This run uses the ASAP7 PDK with modified .lib files. The gates' delay, capacitance and power values were changed, so the results differ from those of the original ASAP7. The other PDK files (.lef, .gds, wire RC) are unchanged.

===== src/rtl/game_pkg.sv =====
// Shared game constants, FSM state encoding and pipe coordinate type.
// Latency: n/a (package only).
// Backpressure: n/a.
package game_pkg;

  localparam int SCREEN_WIDTH    = 640;
  localparam int SCREEN_HEIGHT   = 480;
  localparam int PIPE_WIDTH      = 52;
  localparam int PIPE_HEIGHT     = 320;
  localparam int PIPE_GAP_HEIGHT = 100;
  localparam int BIRD_WIDTH      = 34;
  localparam int NUM_PIPES       = 3;

  typedef enum logic [1:0] {
    IDLE   = 2'd0,
    RUN    = 2'd1,
    FROZEN = 2'd2
  } state_t;

  typedef logic signed [16:0] pipe_coord_t;

  // Rotate a byte left by n; used to decorrelate simultaneous recycles.
  function automatic logic [7:0] rotl8(input logic [7:0] v, input int unsigned n);
    logic [15:0] d;
    d = {v, v} << (n % 8);
    return d[15:8];
  endfunction

endpackage


===== src/rtl/lfsr16.sv =====
// 16-bit Galois LFSR (mask 16'hB400), advances every clock, reloads seed on reset.
// Latency: value updates one cycle after each edge.
// Backpressure: none, free-running.
module lfsr16 (
  input  logic        iClock,
  input  logic        iReset,
  input  logic [15:0] iSeed,
  output logic [15:0] oValue
);

  localparam logic [15:0] TAPS = 16'hB400;

  always_ff @(posedge iClock) begin
    if (iReset) begin
      oValue <= iSeed;
    end else begin
      oValue <= {1'b0, oValue[15:1]} ^ (oValue[0] ? TAPS : 16'h0000);
    end
  end

endmodule


===== src/rtl/pipe_scheduler.sv =====
// Frame-synchronous owner of three scrolling pipes, recycling and score counting.
// Latency: all outputs registered, visible the cycle after the causing edge.
// Backpressure: none; frame ticks are consumed unconditionally in RUN.
module pipe_scheduler #(
  parameter int          SCREEN_WIDTH = 640,
  parameter int          PIPE_WIDTH   = 52,
  parameter int          PIPE_SPACING = 240,
  parameter int          SCROLL_STEP  = 2,
  parameter int          GAP_MIN      = 40,
  parameter int          BIRD_LEFT_X  = 303,
  parameter logic [15:0] LFSR_SEED    = 16'hACE1
) (
  input  logic                 iClock,
  input  logic                 iReset,
  input  logic                 iFrameTick,
  input  logic                 iStart,
  input  logic                 iCollide,
  output game_pkg::pipe_coord_t oPipe1X,
  output game_pkg::pipe_coord_t oPipe2X,
  output game_pkg::pipe_coord_t oPipe3X,
  output game_pkg::pipe_coord_t oPipe1Y,
  output game_pkg::pipe_coord_t oPipe2Y,
  output game_pkg::pipe_coord_t oPipe3Y,
  output logic [15:0]          oScore,
  output logic                 oScorePulse,
  output logic                 oRunning
);

  localparam game_pkg::pipe_coord_t PARK_X = 17'(-PIPE_WIDTH - 1);
  localparam game_pkg::pipe_coord_t STEP   = 17'(SCROLL_STEP);
  localparam game_pkg::pipe_coord_t PW     = 17'(PIPE_WIDTH);
  localparam game_pkg::pipe_coord_t NEG_PW = 17'(-PIPE_WIDTH);
  localparam game_pkg::pipe_coord_t SPAN   = 17'(3 * PIPE_SPACING);
  localparam game_pkg::pipe_coord_t BIRD_X = 17'(BIRD_LEFT_X);
  localparam game_pkg::pipe_coord_t GAP_Y0 = 17'(GAP_MIN);

  game_pkg::state_t state, next_state;
  logic             do_init, do_step;
  logic [15:0]      lfsr;
  logic [2:0]       recycle, scored;
  logic             multi_recycle;
  logic [16:0]      score_sum;

  lfsr16 u_lfsr (
    .iClock (iClock),
    .iReset (iReset),
    .iSeed  (LFSR_SEED),
    .oValue (lfsr)
  );

  always_ff @(posedge iClock) begin
    if (iReset) begin
      state <= game_pkg::IDLE;
    end else begin
      state <= next_state;
    end
  end

  always_comb begin
    next_state = state;
    case (state)
      game_pkg::IDLE:   if (iStart)   next_state = game_pkg::RUN;
      game_pkg::RUN:    if (iCollide) next_state = game_pkg::FROZEN;
      game_pkg::FROZEN: if (iStart)   next_state = game_pkg::RUN;
      default:                        next_state = game_pkg::IDLE;
    endcase
  end

  // A collision on the same edge as a tick suppresses the move.
  always_comb begin
    do_init  = iStart && (state != game_pkg::RUN);
    do_step  = (state == game_pkg::RUN) && iFrameTick && !iCollide;
    oRunning = (state == game_pkg::RUN);
  end

  assign multi_recycle = $countones(recycle) > 1;

  for (genvar k = 0; k < 3; k++) begin : g_lane
    game_pkg::pipe_coord_t x_q, y_q, nx;
    logic [7:0]            init_b, recyc_b;

    if (k == 0) begin : g_b0
      assign init_b = lfsr[7:0];
    end else if (k == 1) begin : g_b1
      assign init_b = lfsr[15:8];
    end else begin : g_b2
      assign init_b = lfsr[7:0] ^ lfsr[15:8];
    end

    assign nx         = x_q - STEP;
    assign recycle[k] = nx < NEG_PW;
    assign scored[k]  = ((x_q + PW) >= BIRD_X) && ((nx + PW) < BIRD_X);
    assign recyc_b    = multi_recycle ? game_pkg::rotl8(lfsr[7:0], k) : lfsr[7:0];

    always_ff @(posedge iClock) begin
      if (iReset) begin
        x_q <= PARK_X;
        y_q <= '0;
      end else if (do_init) begin
        x_q <= 17'(SCREEN_WIDTH + k * PIPE_SPACING);
        y_q <= GAP_Y0 + {9'd0, init_b};
      end else if (do_step) begin
        if (recycle[k]) begin
          x_q <= nx + SPAN;
          y_q <= GAP_Y0 + {9'd0, recyc_b};
        end else begin
          x_q <= nx;
        end
      end
    end
  end

  assign oPipe1X = g_lane[0].x_q;
  assign oPipe2X = g_lane[1].x_q;
  assign oPipe3X = g_lane[2].x_q;
  assign oPipe1Y = g_lane[0].y_q;
  assign oPipe2Y = g_lane[1].y_q;
  assign oPipe3Y = g_lane[2].y_q;

  assign score_sum = {1'b0, oScore} + 17'($countones(scored));

  always_ff @(posedge iClock) begin
    if (iReset) begin
      oScore      <= '0;
      oScorePulse <= 1'b0;
    end else begin
      oScorePulse <= 1'b0;
      if (do_init) begin
        oScore <= '0;
      end else if (do_step && (|scored)) begin
        oScorePulse <= 1'b1;
        oScore      <= score_sum[16] ? 16'hFFFF : score_sum[15:0];
      end
    end
  end

endmodule


===== config.mk =====
export PLATFORM = asap7
export DESIGN_NAME = pipe_scheduler
export DESIGN_NICKNAME = d
export VERILOG_FILES = /design/src/rtl/game_pkg.sv /design/src/rtl/lfsr16.sv /design/src/rtl/pipe_scheduler.sv
export SDC_FILE = /design/constraint.sdc
export NUM_CORES = 1
export LEC_CHECK = 0
export BUFFER_PORTS_ARGS = -buffer_cell BUFx2_ASAP7_75t_R
export CORE_UTILIZATION = 53
export CORNER = WC
export DETAILED_ROUTE_END_ITERATION = 8
export GPL_ROUTABILITY_DRIVEN = 0
export PLACE_DENSITY_LB_ADDON = 0.05
export SETUP_SLACK_MARGIN = 20.0
export SLEW_MARGIN = 20
export SYNTH_ARGS = -nofsm -noshare
export SYNTH_HDL_FRONTEND = slang
export SYNTH_SLANG_ARGS = --single-unit
export TNS_END_PERCENT = 20
export WC_NLDM_LIB_FILES = /design/modified/asap7sc7p5t_AO_RVT_SS_nldm_211120.lib /design/modified/asap7sc7p5t_INVBUF_RVT_SS_nldm_220122.lib /design/modified/asap7sc7p5t_OA_RVT_SS_nldm_211120.lib /design/modified/asap7sc7p5t_SIMPLE_RVT_SS_nldm_211120.lib /design/modified/asap7sc7p5t_SEQ_RVT_SS_nldm_220123.lib

===== constraint.sdc =====
# times in ps, capacitances in fF
create_clock -name iClock -period 780 [get_ports iClock]
set_input_delay 39 -clock iClock [delete_from_list [all_inputs] [get_ports iClock]]
set_output_delay 39 -clock iClock [all_outputs]
set_load 10 [all_outputs]

===== asap7_excerpts/config.mk =====
# Some lines of asap7/config.mk
# A value set with ?= is a default, which the design's own settings replace.
export DONT_USE_CELLS          = *x1p*_ASAP7* *xp*_ASAP7*
export DONT_USE_CELLS          += SDF* ICG*
export IO_PLACER_H             ?= M4
export IO_PLACER_V             ?= M5
export PLACE_DENSITY ?= 0.60
export MIN_ROUTING_LAYER       ?= M2
export MIN_CLK_ROUTING_LAYER   ?= M4
export MAX_ROUTING_LAYER       ?= M7

===== asap7_excerpts/tech.lef =====
# Some lines of asap7/lef/asap7_tech_1x_201209.lef
LAYER M2
  TYPE ROUTING ;
  DIRECTION HORIZONTAL ;
  WIDTH 0.018 ;
  PITCH 0.045 0.036 ;
END M2
LAYER M3
  TYPE ROUTING ;
  DIRECTION VERTICAL ;
  PITCH 0.036 ;
  WIDTH 0.018 ;
END M3
LAYER M4
  TYPE ROUTING ;
  DIRECTION HORIZONTAL ;
  PITCH 0.048 ;
  WIDTH 0.024 ;
END M4
LAYER M5
  TYPE ROUTING ;
  DIRECTION VERTICAL ;
  PITCH 0.048 ;
  WIDTH 0.024 ;
END M5
LAYER M6
  TYPE ROUTING ;
  DIRECTION HORIZONTAL ;
  PITCH 0.064 ;
  WIDTH 0.032 ;
END M6
LAYER M7
  TYPE ROUTING ;
  DIRECTION VERTICAL ;
  PITCH 0.064 ;
  WIDTH 0.032 ;
  TYPE ROUTING ;
  DIRECTION VERTICAL ;
END M7
# Some lines of asap7/lef/asap7sc7p5t_28_R_1x_220121a.lef
SITE asap7sc7p5t
  CLASS CORE ;
  SIZE 0.054 BY 0.270 ;
END asap7sc7p5t

===== asap7_excerpts/setRC.tcl =====
# Some lines of asap7/setRC.tcl
# Resistance in kohm and capacitance in fF, per um of wire. Final timing uses extracted values instead.
set_layer_rc -layer M2 -resistance 4.62311E-02 -capacitance 1.84542E-01
set_layer_rc -layer M3 -resistance 3.63251E-02 -capacitance 1.53955E-01
set_layer_rc -layer M4 -resistance 2.03083E-02 -capacitance 1.89434E-01
set_layer_rc -layer M5 -resistance 1.93005E-02 -capacitance 1.71593E-01
set_layer_rc -layer M6 -resistance 1.18619E-02 -capacitance 1.76146E-01
set_layer_rc -layer M7 -resistance 1.25311E-02 -capacitance 1.47030E-01
set_wire_rc -signal -resistance 3.23151E-02 -capacitance 1.73323E-01
set_wire_rc -clock -resistance 5.13971E-02 -capacitance 1.44549E-01

===== asap7_excerpts/modified/cells.lib =====
/* modified .lib (not the original values) */
/* Excerpt of the modified library that the flow read. Cells: for some kinds of gate, the type with
   the most total area after synthesis of the first run. It also covers part of the worst setup path
   after layout of the first run. Some of that path's arcs have their delay table, with only the
   index points near the path's slews and loads. Where several tables fit an arc's edges, the
   slowest sets its delay; tables that set no delay on this path are left out. Further tables are
   examples, with their first few index points only. Units and nominal conditions, the same in each
   file, are given once. Everything else is left out. */
/* /design/modified/asap7sc7p5t_AO_RVT_SS_nldm_211120.lib (modified) */
library (asap7sc7p5t_AO_RVT_SS_nldm_211120) {
  delay_model : table_lookup;
  capacitive_load_unit (1,ff);
  leakage_power_unit : "1pW";
  time_unit : "1ps";
  voltage_unit : "1V";
  input_threshold_pct_fall : 50;
  input_threshold_pct_rise : 50;
  nom_voltage : 0.63;
  output_threshold_pct_fall : 50;
  output_threshold_pct_rise : 50;
  slew_lower_threshold_pct_fall : 10;
  slew_lower_threshold_pct_rise : 10;
  slew_upper_threshold_pct_fall : 90;
  slew_upper_threshold_pct_rise : 90;
  lu_table_template (delay_template_7x7_x1) {
    variable_1 : input_net_transition;
    variable_2 : total_output_net_capacitance;
  }
  cell (AO21x1_ASAP7_75t_R) {
    area : 0.08748;
    leakage_power () {
      value : 813.741;
    }
    pin (Y) {
      direction : output;
      function : "(A1 * A2) + (B)";
      timing () {
        related_pin : "A2";
        timing_sense : positive_unate;
        timing_type : combinational;
        cell_fall (delay_template_7x7_x1) {
          index_1 ("10, 20, 40");
          index_2 ("0.72, 1.44, 2.88");
          values ( \
            "21.4656, 24.7674, 30.4449", \
            "23.545, 26.8389, 32.5313", \
            "27.6856, 30.9359, 36.643" \
          );
        }
      }
    }
    pin (A1) {
      direction : input;
      capacitance : 0.514506;
    }
    pin (A2) {
      direction : input;
      capacitance : 0.528252;
    }
    pin (B) {
      direction : input;
      capacitance : 0.529141;
    }
  }
}
/* /design/modified/asap7sc7p5t_INVBUF_RVT_SS_nldm_220122.lib (modified) */
library (asap7sc7p5t_INVBUF_RVT_SS_nldm_211120) {
  lu_table_template (delay_template_7x7_x1) {
    variable_1 : input_net_transition;
    variable_2 : total_output_net_capacitance;
  }
  power_lut_template (power_template_7x7_x1) {
    variable_1 : input_transition_time;
    variable_2 : total_output_net_capacitance;
  }
  cell (BUFx2_ASAP7_75t_R) {
    area : 0.0729;
    leakage_power () {
      value : 1225.84;
    }
    pin (Y) {
      direction : output;
      function : "A";
      internal_power () {
        related_pin : "A";
        rise_power (power_template_7x7_x1) {
          index_1 ("5, 10, 20");
          index_2 ("1.44, 2.88");
          values ( \
            "0.101331, 0.105947", \
            "0.0999303, 0.104391", \
            "0.0968482, 0.100628" \
          );
        }
      }
    }
    pin (A) {
      direction : input;
      capacitance : 0.42546;
    }
  }
  cell (BUFx3_ASAP7_75t_R) {
    area : 0.08748;
    pin (Y) {
      direction : output;
      function : "A";
      timing () {
        related_pin : "A";
        timing_sense : positive_unate;
        timing_type : combinational;
        cell_rise (delay_template_7x7_x1) {
          index_1 ("40, 80, 160");
          index_2 ("2.88, 5.76, 11.52");
          values ( \
            "28.5955, 33.6606, 43.2667", \
            "36.0872, 41.2862, 50.9658", \
            "46.631, 51.999, 61.637" \
          );
        }
      }
    }
    pin (A) {
      direction : input;
      capacitance : 0.493674;
    }
  }
  cell (INVx1_ASAP7_75t_R) {
    area : 0.04374;
    leakage_power () {
      value : 304.078;
    }
    pin (Y) {
      direction : output;
      function : "!A";
      timing () {
        related_pin : "A";
        timing_sense : negative_unate;
        timing_type : combinational;
        cell_fall (delay_template_7x7_x1) {
          index_1 ("10, 20, 40");
          index_2 ("1.44, 2.88, 5.76");
          values ( \
            "8.8935, 13.5375, 22.71", \
            "11.3937, 16.0107, 25.2247", \
            "15.5321, 21.07, 30.2759" \
          );
        }
      }
    }
    pin (A) {
      direction : input;
      capacitance : 0.526677;
    }
  }
}
/* /design/modified/asap7sc7p5t_OA_RVT_SS_nldm_211120.lib (modified) */
library (asap7sc7p5t_OA_RVT_SS_nldm_211120) {
  lu_table_template (delay_template_7x7_x1) {
    variable_1 : input_net_transition;
    variable_2 : total_output_net_capacitance;
  }
  cell (OA21x2_ASAP7_75t_R) {
    area : 0.10206;
    leakage_power () {
      value : 1123.06;
    }
    pin (Y) {
      direction : output;
      function : "(A1 * B) + (A2 * B)";
      timing () {
        related_pin : "A2";
        timing_sense : positive_unate;
        timing_type : combinational;
        cell_fall (delay_template_7x7_x1) {
          index_1 ("5, 10, 20");
          index_2 ("1.44, 2.88");
          values ( \
            "27.2657, 31.2319", \
            "28.1336, 32.1043", \
            "30.1854, 34.1598" \
          );
        }
      }
    }
    pin (A1) {
      direction : input;
      capacitance : 0.589956;
    }
    pin (A2) {
      direction : input;
      capacitance : 0.624363;
    }
    pin (B) {
      direction : input;
      capacitance : 0.611349;
    }
  }
}
/* /design/modified/asap7sc7p5t_SIMPLE_RVT_SS_nldm_211120.lib (modified) */
library (asap7sc7p5t_SIMPLE_RVT_SS_nldm_211120) {
  lu_table_template (delay_template_7x7_x1) {
    variable_1 : input_net_transition;
    variable_2 : total_output_net_capacitance;
  }
  power_lut_template (power_template_7x7_x1) {
    variable_1 : input_transition_time;
    variable_2 : total_output_net_capacitance;
  }
  cell (AND3x1_ASAP7_75t_R) {
    area : 0.08748;
    leakage_power () {
      value : 1055.46;
    }
    pin (Y) {
      direction : output;
      function : "(A * B * C)";
    }
    pin (A) {
      direction : input;
      capacitance : 0.570615;
    }
    pin (B) {
      direction : input;
      capacitance : 0.531578;
    }
    pin (C) {
      direction : input;
      capacitance : 0.530757;
    }
  }
  cell (AND5x1_ASAP7_75t_R) {
    area : 0.11664;
    pin (Y) {
      direction : output;
      function : "(A * B * C * D * E)";
      timing () {
        related_pin : "A";
        timing_sense : positive_unate;
        timing_type : combinational;
        cell_rise (delay_template_7x7_x1) {
          index_1 ("10, 20");
          index_2 ("5.76, 11.52");
          values ( \
            "87.8304, 126.762", \
            "90.0868, 129.025" \
          );
        }
      }
    }
    pin (A) {
      direction : input;
      capacitance : 0.500265;
    }
    pin (B) {
      direction : input;
      capacitance : 0.450409;
    }
    pin (C) {
      direction : input;
      capacitance : 0.449032;
    }
    pin (D) {
      direction : input;
      capacitance : 0.448733;
    }
    pin (E) {
      direction : input;
      capacitance : 0.488274;
    }
  }
  cell (FAx1_ASAP7_75t_R) {
    area : 0.20412;
    leakage_power () {
      value : 1839.4;
    }
    pin (CON) {
      direction : output;
      function : "(!A * !B) + (!A * !CI) + (!B * !CI)";
      timing () {
        related_pin : "CI";
        timing_sense : negative_unate;
        timing_type : combinational;
        when : "(!A * B)";
        cell_rise (delay_template_7x7_x1) {
          index_1 ("10, 20");
          index_2 ("0.72, 1.44, 2.88");
          values ( \
            "24.3273, 32.2262, 47.6335", \
            "26.5707, 34.4754, 49.96" \
          );
        }
      }
    }
    pin (SN) {
      direction : output;
      function : "(A * B * !CI) + (A * !B * CI) + (!A * B * CI) + (!A * !B * !CI)";
    }
    pin (A) {
      direction : input;
      capacitance : 1.51328;
    }
    pin (B) {
      direction : input;
      capacitance : 1.65579;
    }
    pin (CI) {
      direction : input;
      capacitance : 1.25649;
    }
  }
  cell (NAND2x1_ASAP7_75t_R) {
    area : 0.08748;
    leakage_power () {
      value : 479.353;
    }
    pin (Y) {
      direction : output;
      function : "(!A) + (!B)";
      timing () {
        related_pin : "A";
        timing_sense : negative_unate;
        timing_type : combinational;
        cell_rise (delay_template_7x7_x1) {
          index_1 ("5, 10, 20");
          index_2 ("0.72, 1.44");
          values ( \
            "17.9645, 23.6608", \
            "19.9377, 25.6829", \
            "24.1834, 29.8938" \
          );
        }
      }
    }
    pin (A) {
      direction : input;
      capacitance : 1.02664;
    }
    pin (B) {
      direction : input;
      capacitance : 1.02613;
    }
  }
  cell (NOR2x1_ASAP7_75t_R) {
    area : 0.08748;
    leakage_power () {
      value : 541.012;
    }
    pin (Y) {
      direction : output;
      function : "(!A * !B)";
      timing () {
        related_pin : "A";
        timing_sense : negative_unate;
        timing_type : combinational;
        cell_rise (delay_template_7x7_x1) {
          index_1 ("5, 10");
          index_2 ("0.72, 1.44, 2.88");
          values ( \
            "9.2035, 12.2726, 18.3437", \
            "10.2807, 13.3725, 19.4686" \
          );
        }
      }
    }
    pin (A) {
      direction : input;
      capacitance : 1.04363;
    }
    pin (B) {
      direction : input;
      capacitance : 1.06078;
    }
  }
  cell (OR3x1_ASAP7_75t_R) {
    area : 0.08748;
    leakage_power () {
      value : 709.027;
    }
    pin (Y) {
      direction : output;
      function : "(A) + (B) + (C)";
    }
    pin (A) {
      direction : input;
      capacitance : 0.664507;
    }
    pin (B) {
      direction : input;
      capacitance : 0.618193;
    }
    pin (C) {
      direction : input;
      capacitance : 0.618823;
    }
  }
  cell (OR5x1_ASAP7_75t_R) {
    area : 0.11664;
    pin (Y) {
      direction : output;
      function : "(A) + (B) + (C) + (D) + (E)";
      timing () {
        related_pin : "D";
        timing_sense : positive_unate;
        timing_type : combinational;
        cell_fall (delay_template_7x7_x1) {
          index_1 ("5, 10, 20");
          index_2 ("0.72, 1.44, 2.88");
          values ( \
            "82.0643, 90.4253, 103.62", \
            "83.3911, 91.7534, 104.944", \
            "85.6933, 94.0538, 107.257" \
          );
        }
      }
    }
    pin (A) {
      direction : input;
      capacitance : 0.5845;
    }
    pin (B) {
      direction : input;
      capacitance : 0.526034;
    }
    pin (C) {
      direction : input;
      capacitance : 0.524165;
    }
    pin (D) {
      direction : input;
      capacitance : 0.525714;
    }
    pin (E) {
      direction : input;
      capacitance : 0.570721;
    }
  }
  cell (TIELOx1_ASAP7_75t_R) {
    area : 0.04374;
    leakage_power () {
      value : 0.965288;
    }
    pin (L) {
      direction : output;
      function : "0";
    }
  }
  cell (XNOR2x2_ASAP7_75t_R) {
    area : 0.16038;
    leakage_power () {
      value : 2689.57;
    }
    pin (Y) {
      direction : output;
      function : "(A * B) + (!A * !B)";
      timing () {
        related_pin : "B";
        timing_sense : negative_unate;
        timing_type : combinational;
        when : "!A";
        cell_fall (delay_template_7x7_x1) {
          index_1 ("20, 40");
          index_2 ("1.44, 2.88, 5.76");
          values ( \
            "40.8446, 44.9311, 51.5334", \
            "44.7967, 48.89, 55.486" \
          );
        }
      }
      internal_power () {
        related_pin : "B";
        when : "!A";
        rise_power (power_template_7x7_x1) {
          index_1 ("5, 10, 20");
          index_2 ("1.44, 2.88, 5.76");
          values ( \
            "0.444064, 0.4504, 0.456533", \
            "0.440001, 0.446203, 0.452359", \
            "0.435992, 0.442231, 0.448418" \
          );
        }
      }
    }
    pin (A) {
      direction : input;
      capacitance : 0.947301;
    }
    pin (B) {
      direction : input;
      capacitance : 0.901731;
    }
  }
}
/* /design/modified/asap7sc7p5t_SEQ_RVT_SS_nldm_220123.lib (modified) */
library (asap7sc7p5t_SEQ_RVT_SS_nldm_220123) {
  lu_table_template (delay_template_7x7) {
    variable_1 : input_net_transition;
    variable_2 : total_output_net_capacitance;
  }
  power_lut_template (passive_power_template_7x1) {
    variable_1 : input_transition_time;
  }
  cell (DFFHQNx1_ASAP7_75t_R) {
    area : 0.2916;
    leakage_power () {
      value : 1983.39;
    }
    pin (QN) {
      direction : output;
      function : "IQN";
      timing () {
        related_pin : "CLK";
        timing_sense : non_unate;
        timing_type : rising_edge;
        cell_fall (delay_template_7x7) {
          index_1 ("20, 40");
          index_2 ("0.72, 1.44, 2.88");
          values ( \
            "65.45, 72.7574, 84.2692", \
            "71.4618, 78.7657, 90.2801" \
          );
        }
      }
    }
    pin (CLK) {
      direction : input;
      capacitance : 0.433239;
      internal_power () {
        when : "(!D * !QN)";
        fall_power (passive_power_template_7x1) {
          index_1 ("5, 10");
          values ( \
            "0.361042, 0.359359" \
          );
        }
      }
    }
    pin (D) {
      direction : input;
      capacitance : 0.508984;
    }
    ff (IQN,IQNN) {
      clocked_on : "CLK";
      next_state : "!D";
    }
  }
}

Results with the modified .lib:
* After elaboration in Yosys (flattened, before gate mapping)
Index checks and enable logic that the tools add are counted.
W data, S select, Z words.
** Word-level totals
- Flip-flop bits (word level) :: 137
- Output and inout bits :: 120
- Bits of input ports :: 5
** Operators by class
- Muxes and demuxes :: 26
- Eq/ne operators :: 5
- Order comparisons :: 10
- Bitwise operators :: 2
- Reductions and logical operators :: 20
- Add/subtract/negate cells :: 22
** Operators by type and width (count)
- $mux W17 :: 18
- $add A17 B7 Y17 const B :: 6
- $add A17 B11 Y17 const B :: 3
- $ge A17 B10 Y1 const B :: 3
- $lt A17 B10 Y1 const B :: 3
- $lt A17 B7 Y1 const B :: 3
- $sub A17 B3 Y17 const B :: 3
- $add A6 B8 Y9 const A :: 5
- $mux W16 :: 2
- $add A16 B3 Y17 :: 1
- $mux W8 :: 2
- $xor A15 B16 Y16 :: 1
- $reduce_and A2 Y1 :: 4
- $reduce_bool A2 Y1 :: 4
- $xor A8 B8 Y8 :: 1
- $logic_and A1 B1 Y1 :: 7
- $add A2 B1 Y3 :: 2
- $add A1 B1 Y2 :: 2
- $mux W2 :: 2
- $ne A2 B1 Y1 const B :: 2
- $pmux W2 S2 :: 1
- $reduce_or A2 Y1 :: 2
- $gt A3 B1 Y1 const B :: 1
- $reduce_or A3 Y1 :: 1
- 6 further kinds :: 6

* Logic depth before layout (Yosys ltp)
Gate-level depths: netlist of the first run.
- Word-level depth :: 10
- Depth in mapped cells :: 18
- Gate-level depth less buffers :: 16

* Modules after synthesis
A second synthesis of the first run with hierarchy kept.
** Unflattened totals
- Cells, all modules :: 1001
- Area total of the unflattened synthesis :: 119.250 um^2
** Modules (own cells, without submodules)
- pipe_scheduler :: area each 109.219 um^2, instances 1, cells an instance 918
- lfsr16 :: area each 10.031 um^2, instances 1, cells an instance 83

* Worst setup path before layout of the first run
No wires, ideal clock.
- Path type :: register to register
- Start :: reg g_lane[2].x_q[1], in the netlist oPipe3X[1]
- End :: reg oScore[2]
- Cell stages (with the launch flop) :: 19
- Arrival time :: 786.0 ps
- Setup slack :: -30.1 ps
- Setup time :: 24.1 ps
- Path buffers :: 3
- Cell sequence :: DFFHQNx1 BUFx2 AND4x2 AND3x1 XNOR2x2 AND3x1 OA211x2 OA21x2 OA211x2 INVx1 FAx1 AND3x1 INVx1 FAx1 BUFx2 AND3x1 AND2x2 BUFx2 OA21x2
** Between the ends
- Longest elaborated chain between the ends :: 7
** Ends and longest elaborated chain
- from (decl) :: line pipe_scheduler.sv:79 : game_pkg::pipe_coord_t x_q, y_q, nx;
- from (signal assigned) :: line pipe_scheduler.sv:100 : x_q <= 17'(SCREEN_WIDTH + k * PIPE_SPACING);
- from (signal assigned) :: line pipe_scheduler.sv:104 : x_q <= nx + SPAN;
- from (signal assigned) :: line pipe_scheduler.sv:107 : x_q <= nx;
- $sub A17 B3 Y17 :: line pipe_scheduler.sv:90 : assign nx = x_q - STEP;
- $add A17 B7 Y17 :: line pipe_scheduler.sv:92 : assign scored[k] = ((x_q + PW) >= BIRD_X) && ((nx + PW) < BIRD_X);
- $lt A17 B10 Y1 :: line pipe_scheduler.sv:92
- $logic_and A1 B1 Y1 * :: line pipe_scheduler.sv:92
- $add A2 B1 Y3 (not written as such) :: line pipe_scheduler.sv:120 : assign score_sum = {1'b0, oScore} + 17'($countones(scored));
- $add A16 B3 Y17 :: line pipe_scheduler.sv:120
- $mux W16 :: line pipe_scheduler.sv:132 : oScore <= score_sum[16] ? 16'hFFFF : score_sum[15:0];
- to (signal assigned) :: line pipe_scheduler.sv:132
- to (decl) :: line pipe_scheduler.sv:24 : output logic [15:0] oScore,
Mark *: on every way between the ends. The rest lies on a longest branch, timed or not.
A chain may end at the register's enable or synchronous reset.

* Final worst setup path of the first run
- Start :: reg g_lane[2].x_q[2], in the netlist oPipe3X[2]
- End :: reg oScore[9]
Same word-level chain as after synthesis.

* Use of the excerpt's cells after synthesis of the first run
** Instances and area
- DFFHQNx1 :: count 111, area of all instances 32.368 um^2
- XNOR2x2 :: count 69, area of all instances 11.066 um^2
- BUFx2 :: count 91, area of all instances 6.634 um^2
- OA21x2 :: count 56, area of all instances 5.715 um^2
- AO21x1 :: count 60, area of all instances 5.249 um^2
- INVx1 :: count 118, area of all instances 5.161 um^2
- AND3x1 :: count 58, area of all instances 5.074 um^2
- NAND2x1 :: count 58, area of all instances 5.074 um^2
- OR3x1 :: count 37, area of all instances 3.237 um^2
- NOR2x1 :: count 33, area of all instances 2.887 um^2
- OR5x1 :: count 12, area of all instances 1.400 um^2
- AND5x1 :: count 8, area of all instances 0.933 um^2
- BUFx3 :: count 7, area of all instances 0.612 um^2
- FAx1 :: count 2, area of all instances 0.408 um^2
- TIELOx1 :: count 1, area of all instances 0.044 um^2
- other types (31) :: count 264, area of all instances 31.624 um^2
- total :: count 985, area of all instances 117.486 um^2

* Slew, load and delay along the final worst setup path of the first run
Extracted parasitics: loads include the wires, and delays are computed at the effective capacitance, not at the whole load.
** Launch
- Path type :: register to register
- Clock arrival at the launching flip-flop :: 70.4 ps
** Arc by arc
- DFFHQNx1 :: timing arc CLK->QN, edges rise->fall, wire delay to the input 0.0 ps, slew at the input 33.7 ps, load capacitance 2.28 fF, cell delay 83.5 ps, arrival at the output 153.9 ps
- BUFx6f :: timing arc A->Y, edges fall->fall, wire delay to the input 0.1 ps, slew at the input 43.7 ps, load capacitance 6.11 fF, cell delay 30.5 ps, arrival at the output 184.6 ps
- OR3x1 :: timing arc C->Y, edges fall->fall, wire delay to the input 0.7 ps, slew at the input 14.4 ps, load capacitance 0.59 fF, cell delay 52.1 ps, arrival at the output 237.3 ps
- AO21x1 :: timing arc A2->Y, edges fall->fall, wire delay to the input 0.0 ps, slew at the input 20.2 ps, load capacitance 1.17 fF, cell delay 25.6 ps, arrival at the output 262.9 ps
- OR5x1 :: timing arc D->Y, edges fall->fall, wire delay to the input 0.1 ps, slew at the input 14.1 ps, load capacitance 0.71 fF, cell delay 84.2 ps, arrival at the output 347.2 ps
- OA21x2 :: timing arc B->Y, edges fall->fall, wire delay to the input 0.1 ps, slew at the input 30.0 ps, load capacitance 0.77 fF, cell delay 23.8 ps, arrival at the output 371.1 ps
- OA211x2 :: timing arc B->Y, edges fall->fall, wire delay to the input 0.1 ps, slew at the input 10.7 ps, load capacitance 0.80 fF, cell delay 38.9 ps, arrival at the output 410.0 ps
- OA21x2 :: timing arc A2->Y, edges fall->fall, wire delay to the input 0.1 ps, slew at the input 15.7 ps, load capacitance 0.58 fF, cell delay 26.9 ps, arrival at the output 437.0 ps
- OA211x2 :: timing arc A1->Y, edges fall->fall, wire delay to the input 0.0 ps, slew at the input 10.3 ps, load capacitance 1.74 fF, cell delay 38.4 ps, arrival at the output 475.5 ps
- INVx2 :: timing arc A->Y, edges fall->rise, wire delay to the input 0.2 ps, slew at the input 19.4 ps, load capacitance 2.09 fF, cell delay 10.7 ps, arrival at the output 486.4 ps
- FAx1 :: timing arc B->SN, edges rise->rise, wire delay to the input 0.3 ps, slew at the input 13.3 ps, load capacitance 1.46 fF, cell delay 60.5 ps, arrival at the output 547.2 ps
- AND3x1 :: timing arc A->Y, edges rise->rise, wire delay to the input 0.1 ps, slew at the input 74.9 ps, load capacitance 1.17 fF, cell delay 55.4 ps, arrival at the output 602.8 ps
- INVx1 :: timing arc A->Y, edges rise->fall, wire delay to the input 0.1 ps, slew at the input 28.5 ps, load capacitance 1.89 fF, cell delay 14.6 ps, arrival at the output 617.5 ps
- FAx1 :: timing arc CI->CON, edges fall->rise, wire delay to the input 0.2 ps, slew at the input 17.1 ps, load capacitance 0.54 fF, cell delay 24.0 ps, arrival at the output 641.7 ps
- BUFx3 :: timing arc A->Y, edges rise->rise, wire delay to the input 0.0 ps, slew at the input 44.0 ps, load capacitance 5.72 fF, cell delay 34.1 ps, arrival at the output 675.8 ps
- BUFx6f :: timing arc A->Y, edges rise->rise, wire delay to the input 0.1 ps, slew at the input 26.2 ps, load capacitance 4.49 fF, cell delay 22.7 ps, arrival at the output 698.6 ps
- AND5x1 :: timing arc A->Y, edges rise->rise, wire delay to the input 0.8 ps, slew at the input 13.7 ps, load capacitance 1.14 fF, cell delay 57.4 ps, arrival at the output 756.9 ps
- XNOR2x2 :: timing arc B->Y, edges rise->fall, wire delay to the input 0.1 ps, slew at the input 32.7 ps, load capacitance 0.74 fF, cell delay 41.4 ps, arrival at the output 798.4 ps
- OA21x2 :: timing arc A2->Y, edges fall->fall, wire delay to the input 0.1 ps, slew at the input 11.2 ps, load capacitance 0.61 fF, cell delay 26.1 ps, arrival at the output 824.5 ps
** At the end point
- Arrival time :: 824.6 ps
- Required time :: 850.2 ps
- Setup slack :: 25.7 ps

Results with the modified .lib:
==> results of run 1 <==
cells in the final DEF (no fill, tap or decap), types with 24 or more instances in the layout:
cell type,netlist,final
OA211x2,32,32
DFFHQNx1,111,109
AND3x1,58,54
AND2x2,54,53
OR3x1,37,37
AO21x1,60,60
TIELOx1,1,24
BUFx3,7,57
AO221x1,27,27
NOR2x1,33,33
XNOR2x2,69,69
NAND2x1,58,57
BUFx2,91,100
INVx1,118,117
OA21x2,56,56
stage by stage:
| stage | worst slack, ps | util (%) |
|---|---|---|
| floorplan | 22.4 | - |
| global placement | 17.3 | 57.6 |
| detailed placement | 12.1 | 57.6 |
| CTS | 13.1 | 58.3 |
| global route | 3.81 | 59.2 |
| finish | 25.7 | 59.2 |
routing by layer:
layer,up-vias,track usage [%],share of wire [%]
M1,3480,-,-
M2,4819,26.4,42
M3,445,20.5,47
M4,81,2.01,8.6
M5,0,2.63,2.8
M6,0,0,0
M7,-,0,0
synthesized netlist by cell type (4+ instances only):
cell and n:
INVx1 118, OA22x2 5, NAND3x1 7, AO21x1 60, BUFx3 7, BUFx2 91, OA211x2 32, XNOR2x2 69
OAI21x1 15, AND5x1 8, XOR2x2 9, AO31x2 4, AOI21x1 20, OR3x1 37, BUFx4f 6, NAND2x1 58
OR2x2 15, AO22x1 5, OA21x2 56, DFFHQNx1 111, NOR2x1 33, AO32x1 7, AO221x1 27, OR4x1 14
OR5x1 12, AND4x1 16, AND3x1 58, AND2x2 54
worst max-delay path by stage:
stage                         endpoint  slack, ps  cells past startpoint
2_1_floorplan  oScore[10]$_SDFFE_PP0P_         22                     17
3_3_place_gp    oScore[8]$_SDFFE_PP0P_         17                     15
3_5_place_dp    oScore[6]$_SDFFE_PP0P_         12                     16
4_1_cts        oScore[12]$_SDFFE_PP0P_         13                     15
5_1_grt        oScore[10]$_SDFFE_PP0P_          4                     17
6_report        oScore[9]$_SDFFE_PP0P_         26                     18
worst max-delay path, cell delays in order (launching register included):
cell      delay (ps)
DFFHQNx1          84
BUFx6f            30
OR3x1             52
AO21x1            26
OR5x1             84
OA21x2            24
OA211x2           39
OA21x2            27
OA211x2           38
INVx2             11
FAx1              61
AND3x1            55
INVx1             15
FAx1              24
BUFx3             34
BUFx6f            23
AND5x1            57
XNOR2x2           41
OA21x2            26
cell families (layout without fill, tap and decap cells):
logic type / count (synthesis) / after routing / synth area share [%]
AO/OA/AOI/OAI: 241 / 241 / 23.4
XOR/XNOR: 78 / 78 / 10.6
adder cells (fa/ha/maj): 5 / 5 / 0.683
buffers and inverters: 228 / 296 / 11.9
flip-flops: 111 / 111 / 27.6
other: 1 / 24 / 0.0372
AND/OR/NAND/NOR: 321 / 321 / 25.9
cell type report:
class                           count  area share (%)
Inverter                          120            4.13
Sequential cell                   111            25.3
Clock buffer                       10           0.808
Timing Repair Buffer              162            10.2
Clock inverter                      4           0.307
Multi-Input combinational cell    645            56.0
Tap cell                          108            2.46
Tie cell                           24           0.819
sequential cells by signal, summed over array words and instances (netlist names):
register and flops:
state 2, oPipe1X 17, oPipe3X 16, oPipe3Y 9, oScorePulse 1, oPipe2X 16
oScore 16, oPipe1Y 9, oPipe2Y 9, u_lfsr.oValue 16
power by group through the flow:
stage	clock network [mW]	logic, mW	registers (mW)
final	0.0609	0.151	0.125
after global routing	0.0656	0.157	0.126
after CTS	0.0616	0.151	0.125
after detailed placement	0	0.150	0.129
after global placement	0	0.150	0.129
after floorplan	0	0.139	0.124
timing repair:
action | CTS | global route
endpoints found under the setup margin | 13 | 15
pin swaps | 0 | 13
resized for setup | 1 | 8
hold endpoints to repair | 0 | 0
setup buffers | 0 | 15
==> flow_metrics.env, run 1 <==
export IMPL_status="finished, final reports clean"
export IMPL_seqPwrFrac_pct=37.1
export IMPL_power_frac_comb_pct=44.8
export IMPL_die_y_um=16.9
export IMPL_ys_seq_area_share_pct=27.6
export IMPL_cts_buffers=9
export IMPL_clk_pin_slew_ps=37
export IMPL_first_pass_iters=6
export IMPL_slew_violations=0
export IMPL_drcViolationCount=0
export IMPL_vias=8825
export IMPL_antennaDiodeCount=0
export IMPL_routed_wl_um=2560
export IMPL_register_area_um2=32.4
export IMPL_synthToLayoutAreaGrowth_pct=9.06
export IMPL_synthFlopType="DFFHQNx1"
export IMPL_post_dp_cell_area_um2=125
export IMPL_start_util_pct=54.3
export IMPL_swShare_pct=43.8
export IMPL_min_delay_start="iCollide"
export IMPL_fill_cells=1282
export IMPL_synth_area_per_cell_um2=0.119
export IMPL_finalPower_uw=337
export IMPL_cts_root_buf="BUFx4"
export IMPL_htree_levels=3
export IMPL_numClockSinks=111
export IMPL_hold_class="input pin to flip-flop"
export IMPL_io_pins=125
export IMPL_wirelength_m2_um=1070
export IMPL_synth_top_area_share_pct=27.6
export IMPL_overflow=0
export IMPL_dp_cells=1155
export IMPL_setup_tns_ps=0
export IMPL_setup_viol=0
export IMPL_dp_hpwl_um=1860
export IMPL_fp_row_count=54
export IMPL_hold_viol=0
export IMPL_core_area_um2=217
export IMPL_p_int_uw=188
export IMPL_synthTopCellsByArea="DFFHQNx1 28%, XNOR2x2 9.4%, BUFx2 5.6%"
export IMPL_hold_depth=4
export IMPL_m4WireLength_um=221
export IMPL_viasPerCell=7.45
export IMPL_drtIter0Drc=188
export IMPL_r2r_slack_ps=26
export IMPL_rsz0062_at_grt="yes"
export IMPL_finalCritPeriodShare_pct=96.7
export IMPL_grt_total_usage_pct=10.6
export IMPL_io_buffers=100
export IMPL_clock_latency_ps=74
export IMPL_async_flop_share_pct=0
export IMPL_multi_input_area_um2=71.8
export IMPL_fmaxAchievable_ghz=1.33
export IMPL_grt_pass1_wl_um=3960
export IMPL_syn_cell_area_um2=117
export IMPL_ctsHoldBuffers=0
export IMPL_post_route_min_period_ps=754
export IMPL_critPathLaunchType="flip-flop"
export IMPL_vdd_ir_drop_max_mv=0.888
export IMPL_grt_max_degree=51
export IMPL_antenna_left=0
export IMPL_final_area_um2=128
export IMPL_p_leak_nw=980
export IMPL_yosys_area_top_type="DFFHQNx1"
export IMPL_m3_length_um=1200
export IMPL_finalClockSkew_ps=6.50
export IMPL_whs_endpoint="state[1]$_SDFFE_PP0P_"
export IMPL_tritoncts="done"
export IMPL_hold_ws_ps=2.28
export IMPL_powerDensity_mw_per_mm2=2630
export IMPL_slew_headroom_pct=27.1
export IMPL_r2r_cells=18
export IMPL_drive_above_1_share_pct=41.2
export IMPL_reg2reg_from="oPipe3X[2]$_SDFFE_PP0P_"
export IMPL_ys_warn_count=1
export IMPL_worstReg2RegEnd="oScore[9]$_SDFFE_PP0P_"
export IMPL_postSynthCellCount=985
export IMPL_cts_max_path_buffers=2
export IMPL_layout_cells_non_filler=1184
export IMPL_pwr_share_clk_pct=18.1
export IMPL_finish_net_count=1080
export IMPL_crit_type="flip-flop to flip-flop"
export IMPL_power_switching_uw=148
export IMPL_die_width_um=16.9
export IMPL_startpoint="oPipe3X[2]$_SDFFE_PP0P_"
export IMPL_die_area_um2=285
export IMPL_wire_per_inst_um=2.16
export IMPL_tightest_slew_ps=233
export IMPL_cp_data_required_time_ps=850
export IMPL_worstSetupEndpointType="flip-flop"
export IMPL_ys_ff_latch=111
export IMPL_grt_pass1_vias=7977
export IMPL_crit_fanout=6
export IMPL_synthDistinctLibCells=46
export IMPL_critPathArrivalTime_ps=825
export IMPL_maxCapViolCount=0
Note: power is estimated with default switching activity, not from simulation.
==> inputs of run 2 (changes only) <==
==> constraint.sdc (replaced) <==
# times in ps, capacitances in fF
create_clock -name iClock -period 675 [get_ports iClock]
set_input_delay 33.75 -clock iClock [delete_from_list [all_inputs] [get_ports iClock]]
set_output_delay 33.75 -clock iClock [all_outputs]
set_load 10 [all_outputs]
Results with the modified .lib:
==> flow_metrics.env, run 2 (synthesis results as in run 1) <==
export IMPL_first_pass_iters=4
export IMPL_reg2reg_from="oPipe3X[2]$_SDFFE_PP0P_"
export IMPL_core_area_um2=217
export IMPL_dp_cells=1254
export IMPL_r2r_cells=17
export IMPL_cts_buffers=9
export IMPL_drtIter0Drc=198
export IMPL_dp_hpwl_um=1950
export IMPL_largest_reg_flops=17
export IMPL_crit_fanout=6
export IMPL_worstReg2RegEnd="oScore[10]$_SDFFE_PP0P_"
export IMPL_status="complete, but fails checks"
export IMPL_grt_total_usage_pct=10.9
export IMPL_tritoncts="done"
export IMPL_hold_viol=0
export IMPL_hold_class="input pin to flip-flop"
export IMPL_setup_slack_ps=-69.7
export IMPL_slew_headroom_pct=31.0
export IMPL_routed_wl_um=2580
export IMPL_io_buffers=100
export IMPL_worstSetupEndpointType="flip-flop"
export IMPL_finish_net_count=1177
export IMPL_whs_endpoint="state[1]$_SDFFE_PP0P_"
export IMPL_final_area_um2=138
export IMPL_grt_max_degree=51
export IMPL_numClockSinks=111
export IMPL_grt_pass1_vias=8412
export IMPL_powerDensity_mw_per_mm2=3040
export IMPL_rsz0062_at_grt="yes"
export IMPL_slew_violations=0
export IMPL_layout_cells_non_filler=1283
export IMPL_final_common_cell="BUFx3"
export IMPL_r2r_slack_ps=-70
export IMPL_overflow=0
export IMPL_start_util_pct=54.3
export IMPL_finalPower_uw=418
export IMPL_p_leak_nw=1120
export IMPL_clock_latency_ps=76
export IMPL_finalClockSkew_ps=7.20
export IMPL_vdd_ir_drop_max_mv=1.20
export IMPL_finalCritPeriodShare_pct=110
export IMPL_cp_data_required_time_ps=747
export IMPL_die_area_um2=285
export IMPL_die_width_um=16.9
export IMPL_htree_levels=3
export IMPL_min_delay_start="iCollide"
export IMPL_drcViolationCount=0
export IMPL_drive_above_1_share_pct=46.4
export IMPL_fmaxAchievable_ghz=1.34
export IMPL_failed_checks="setup timing"
export IMPL_viasPerCell=7.27
export IMPL_vias=9321
export IMPL_layout_common_cells="146 x BUFx3, 117 x INVx1, 111 x DFFHQNx1"
export IMPL_hold_depth=5
export IMPL_die_y_um=16.9
export IMPL_clk_pin_slew_ps=42
export IMPL_critPathArrivalTime_ps=817
export IMPL_antenna_left=0
export IMPL_fp_row_count=54
export IMPL_wire_per_inst_um=2.01
export IMPL_cts_max_path_buffers=2
export IMPL_maxCapViolCount=0
export IMPL_crit_type="flip-flop to flip-flop"
export IMPL_synthToLayoutAreaGrowth_pct=17.3
export IMPL_setup_viol=23
export IMPL_post_dp_cell_area_um2=134
export IMPL_antennaDiodeCount=0
export IMPL_tightest_slew_ps=221
export IMPL_post_route_min_period_ps=745
export IMPL_critPathLaunchType="flip-flop"
export IMPL_cts_root_buf="BUFx4"
export IMPL_io_pins=125
export IMPL_grt_pass1_wl_um=4080
[run 2: how the worst max path moves through the flow]
| stage | end | cells past startpoint | slack [ps] | from |
|---|---|---|---|---|
| floorplan | oScore[10]$_SDFFE_PP0P_ | 17 | -77 | oPipe3X[2]$_SDFFE_PP0P_ |
| detailed placement | oScore[10]$_SDFFE_PP0P_ | 17 | -65 | oPipe3X[2]$_SDFFE_PP0P_ |
| global placement | oScore[10]$_SDFFE_PP0P_ | 17 | -58 | oPipe3X[2]$_SDFFE_PP0P_ |
| finish | oScore[10]$_SDFFE_PP0P_ | 17 | -70 | oPipe3X[2]$_SDFFE_PP0P_ |
| CTS | oScore[10]$_SDFFE_PP0P_ | 17 | -67 | oPipe3X[3]$_SDFFE_PP1P_ |
| global route | oScore[10]$_SDFFE_PP0P_ | 17 | -93 | oPipe3X[2]$_SDFFE_PP0P_ |
[run 2: where the power goes]
| group | internal [mW] | leakage (nW) | switching (mW) | total (mW) |
|---|---|---|---|---|
| logic | 0.0775 | 894 | 0.114 | 0.193 |
| registers | 0.133 | 207 | 0.00897 | 0.142 |
| clock network | 0.0240 | 17.3 | 0.0593 | 0.0833 |
| total | 0.235 | 1120 | 0.183 | 0.418 |
[run 2: timing repair]
action,CTS,global route
endpoints found under the setup margin,32,37
resized for setup,9,4
hold buffers,1,0
setup buffers,12,3
gates cloned,0,0
endpoints found under the hold margin,1,0
pin swaps,17,15
[run 2: per-layer routing]
metal / GRT usage (%) / vias to the layer above / routed length [µm]
M1: - / 3676 / -
M2: 26.4 / 5099 / 1060
M3: 22.0 / 458 / 1250
M4: 2.25 / 88 / 200
M5: 2.34 / 0 / 67
M6: 0 / 0 / 0
M7: 0 / - / 0
[run 2: area by class of cell]
type | instances | area, µm²
clock inverter | 7 | 1.28
tie | 24 | 1.05
inverter | 120 | 5.29
tap | 108 | 3.15
sequential | 111 | 32.4
fill | 1266 | 78.7
clock buffer | 9 | 0.919
timing repair buffer | 259 | 21.9
multi-input combinational | 645 | 71.9
[run 2: worst max-delay path: stages, from the launching register on]
cell      delay (ps)
DFFHQNx1          87
BUFx6f            30
OR3x1             51
AO21x2            29
OR5x1             84
OA21x2            23
OA211x2           38
OA21x2            27
OA211x2           39
INVx2             10
FAx1              54
AND3x1            51
INVx1             14
FAx1              29
BUFx6f            30
NAND2x2           17
OR5x1             85
OA211x2           42
[run 2: metrics by stage]
step                      hold slack, ps  TNS, ps  utilization (%)  setup WS [ps]
after global routing                7.24    -1540             63.6          -92.5
final                               10.5     -975             63.6          -69.7
after detailed placement            64.1     -840             61.9          -65.2
after CTS                           8.34     -975             63.5          -67.5
after global placement              63.7     -713             61.9          -57.6
after floorplan                     55.9    -1262                -          -76.8
==> inputs of run 3 (changes only) <==
--- a/config.mk
+++ b/config.mk
@@ -5,13 +5,12 @@
 export SDC_FILE = /design/constraint.sdc
 export NUM_CORES = 1
 export LEC_CHECK = 0
-export BUFFER_PORTS_ARGS = -buffer_cell BUFx2_ASAP7_75t_R
-export CORE_UTILIZATION = 53
+export CORE_UTILIZATION = 55
 export CORNER = WC
 export DETAILED_ROUTE_END_ITERATION = 8
+export DONT_BUFFER_PORTS = 1
 export GPL_ROUTABILITY_DRIVEN = 0
 export PLACE_DENSITY_LB_ADDON = 0.05
-export SETUP_SLACK_MARGIN = 20.0
 export SLEW_MARGIN = 20
 export SYNTH_ARGS = -nofsm -noshare
 export SYNTH_HDL_FRONTEND = slang
Results with the modified .lib:
==> flow_metrics.env, run 3 (synthesis results as in run 1) <==
export IMPL_tightest_slew_ps=242
export IMPL_viasPerCell=7.61
export IMPL_final_common_cell="BUFx3"
export IMPL_finalCritPeriodShare_pct=113
export IMPL_wire_per_inst_um=2.23
export IMPL_hold_viol=0
export IMPL_setup_slack_ps=-86.4
export IMPL_synthToLayoutAreaGrowth_pct=13.0
export IMPL_drive_above_1_share_pct=42.2
export IMPL_fp_row_count=53
export IMPL_cts_root_buf="BUFx4"
export IMPL_top_usage_layer="M2"
export IMPL_crit_path_max_incr_delay_ps=90
export IMPL_maxCapViolCount=0
export IMPL_post_route_min_period_ps=761
export IMPL_antenna_left=0
export IMPL_drcViolationCount=0
export IMPL_cts_buffers=9
export IMPL_numClockSinks=111
export IMPL_crit_fanout=6
export IMPL_clock_latency_ps=76
export IMPL_register_area_um2=32.4
export IMPL_crit_type="flip-flop to flip-flop"
export IMPL_dp_cells=1164
export IMPL_die_y_um=16.6
export IMPL_hold_class="input pin to flip-flop"
export IMPL_use_m2_pct=26.1
export IMPL_start_util_pct=56.3
export IMPL_m4_usage_pct=3.53
export IMPL_cp_slowest_cell="DFFHQNx1"
export IMPL_grt_use_m3_pct=23.4
export IMPL_cp_top_family="simple AND/OR/NAND/NOR gates"
export IMPL_io_pins=125
export IMPL_m3_length_um=1310
export IMPL_routed_wl_um=2680
export IMPL_htree_levels=3
export IMPL_fmaxAchievable_ghz=1.31
export IMPL_rsz0062_at_grt="yes"
export IMPL_critPathLaunchType="flip-flop"
export IMPL_cp_data_required_time_ps=745
export IMPL_overflow=0
export IMPL_grt_pass1_wl_um=4190
export IMPL_layout_cells_non_filler=1199
export IMPL_grt_max_degree=51
export IMPL_multi_input_area_um2=71.9
export IMPL_dp_hpwl_um=2000
export IMPL_finish_net_count=1095
export IMPL_crit_top_cell="OA211x2"
export IMPL_m4WireLength_um=258
export IMPL_core_area_um2=209
export IMPL_wirelength_m2_um=1020
export IMPL_antennaDiodeCount=0
export IMPL_largest_reg_flops=17
export IMPL_failed_checks="setup timing"
export IMPL_worstSetupEndpointType="flip-flop"
export IMPL_setup_viol=19
export IMPL_cts_max_path_buffers=2
export IMPL_die_width_um=16.6
export IMPL_io_buffers=0
export IMPL_drtIter0Drc=238
export IMPL_crit_buf_inv=4
export IMPL_crit_chain="BUFx6f > OR3x1 > AO21x2 > OR5x1 > OA21x2 > OA211x2 > OA21x2 > OA211x2 > INVx2 > FAx1 > AND3x1 > INVx1 > FAx1 > BUFx6f > NAND2x2 > OR5x1 > OA211x2"
export IMPL_clk_pin_slew_ps=41
export IMPL_slew_headroom_pct=24.3
export IMPL_die_area_um2=276
export IMPL_finalClockSkew_ps=8.68
export IMPL_status="complete, but fails checks"
export IMPL_vdd_ir_drop_max_mv=1.52
export IMPL_critPathArrivalTime_ps=831
export IMPL_layout_common_cells="160 x BUFx3, 117 x INVx1, 111 x DFFHQNx1"
export IMPL_fill_cells=1149
export IMPL_dp_slack_ps=-74.4
export IMPL_grt_total_usage_pct=11.4
export IMPL_first_pass_iters=4
export IMPL_vias=9120
export IMPL_p_leak_nw=1050
export IMPL_tritoncts="done"
export IMPL_slew_violations=0
export IMPL_grt_pass1_vias=8365
export IMPL_powerDensity_mw_per_mm2=3110
## run 3: changes by cell type in the layout (fill, tap and decap cells not counted), sizes merged
cell	change
INV	-4
BUF	-80
CKINVDC	+2
## run 3: cell type report
class	count	share of cell area (%)
clock inverter	5	1.07
timing repair buffer	177	12.3
sequential	111	24.4
multi-input combinational	645	54.2
tap	106	2.33
clock buffer	11	0.978
tie	24	0.791
inverter	120	3.99
## run 3: metal layers
layer | vias to the layer above | share of wire [%]
M7 | - | 0.19
M3 | 537 | 49
M5 | 2 | 2.8
M1 | 3512 | -
M6 | 2 | 0
M4 | 99 | 9.6
M2 | 4968 | 38
## run 3: worst min-delay path: stages
cell and delay, ps:
BUFx2 14, INVx1 7, AO22x1 20, AND2x2 28
## run 3: through the flow
stage / instance area, µm² / TNS [ps] / utilization, % / total power, mW / hold slack [ps]
6_report: 133 / -1212 / 63.6 / 0.413 / 10.3
5_1_grt: 133 / -1498 / 63.6 / 0.425 / 4.24
3_5_place_dp: 128 / -1054 / 61.2 / 0.328 / 34.7
4_1_cts: 132 / -1062 / 63.1 / 0.412 / 8.20
3_3_place_gp: 128 / -774 / 61.2 / 0.326 / 36.4
2_1_floorplan: 119 / -1262 / - / 0.304 / 55.9
## run 3: final timing paths
kind                           start                      end  slack [ps]  depth (start not counted)
min reg2reg  oPipe1Y[2]$_SDFFE_PP0P_  oPipe1Y[2]$_SDFFE_PP0P_          65                          1
max          oPipe3X[2]$_SDFFE_PP0P_  oScore[10]$_SDFFE_PP0P_         -86                         17
max reg2reg  oPipe3X[2]$_SDFFE_PP0P_  oScore[10]$_SDFFE_PP0P_         -86                         17
min                         iCollide    state[0]$_SDFFE_PP0P_          10                          4
## run 3: what timing repair did
item | 4_1_cts | 5_1_grt
endpoints found under the setup margin | 27 | 29
pin swaps | 6 | 14
hold buffers | 4 | 1
resized for setup | 1 | 9
setup buffers | 10 | 2
hold endpoints to repair | 49 | 2
## run 3: power by group
group	internal, mW	switching, mW
registers	0.133	0.00991
clock network	0.0270	0.0569
logic	0.0727	0.112
total	0.233	0.179
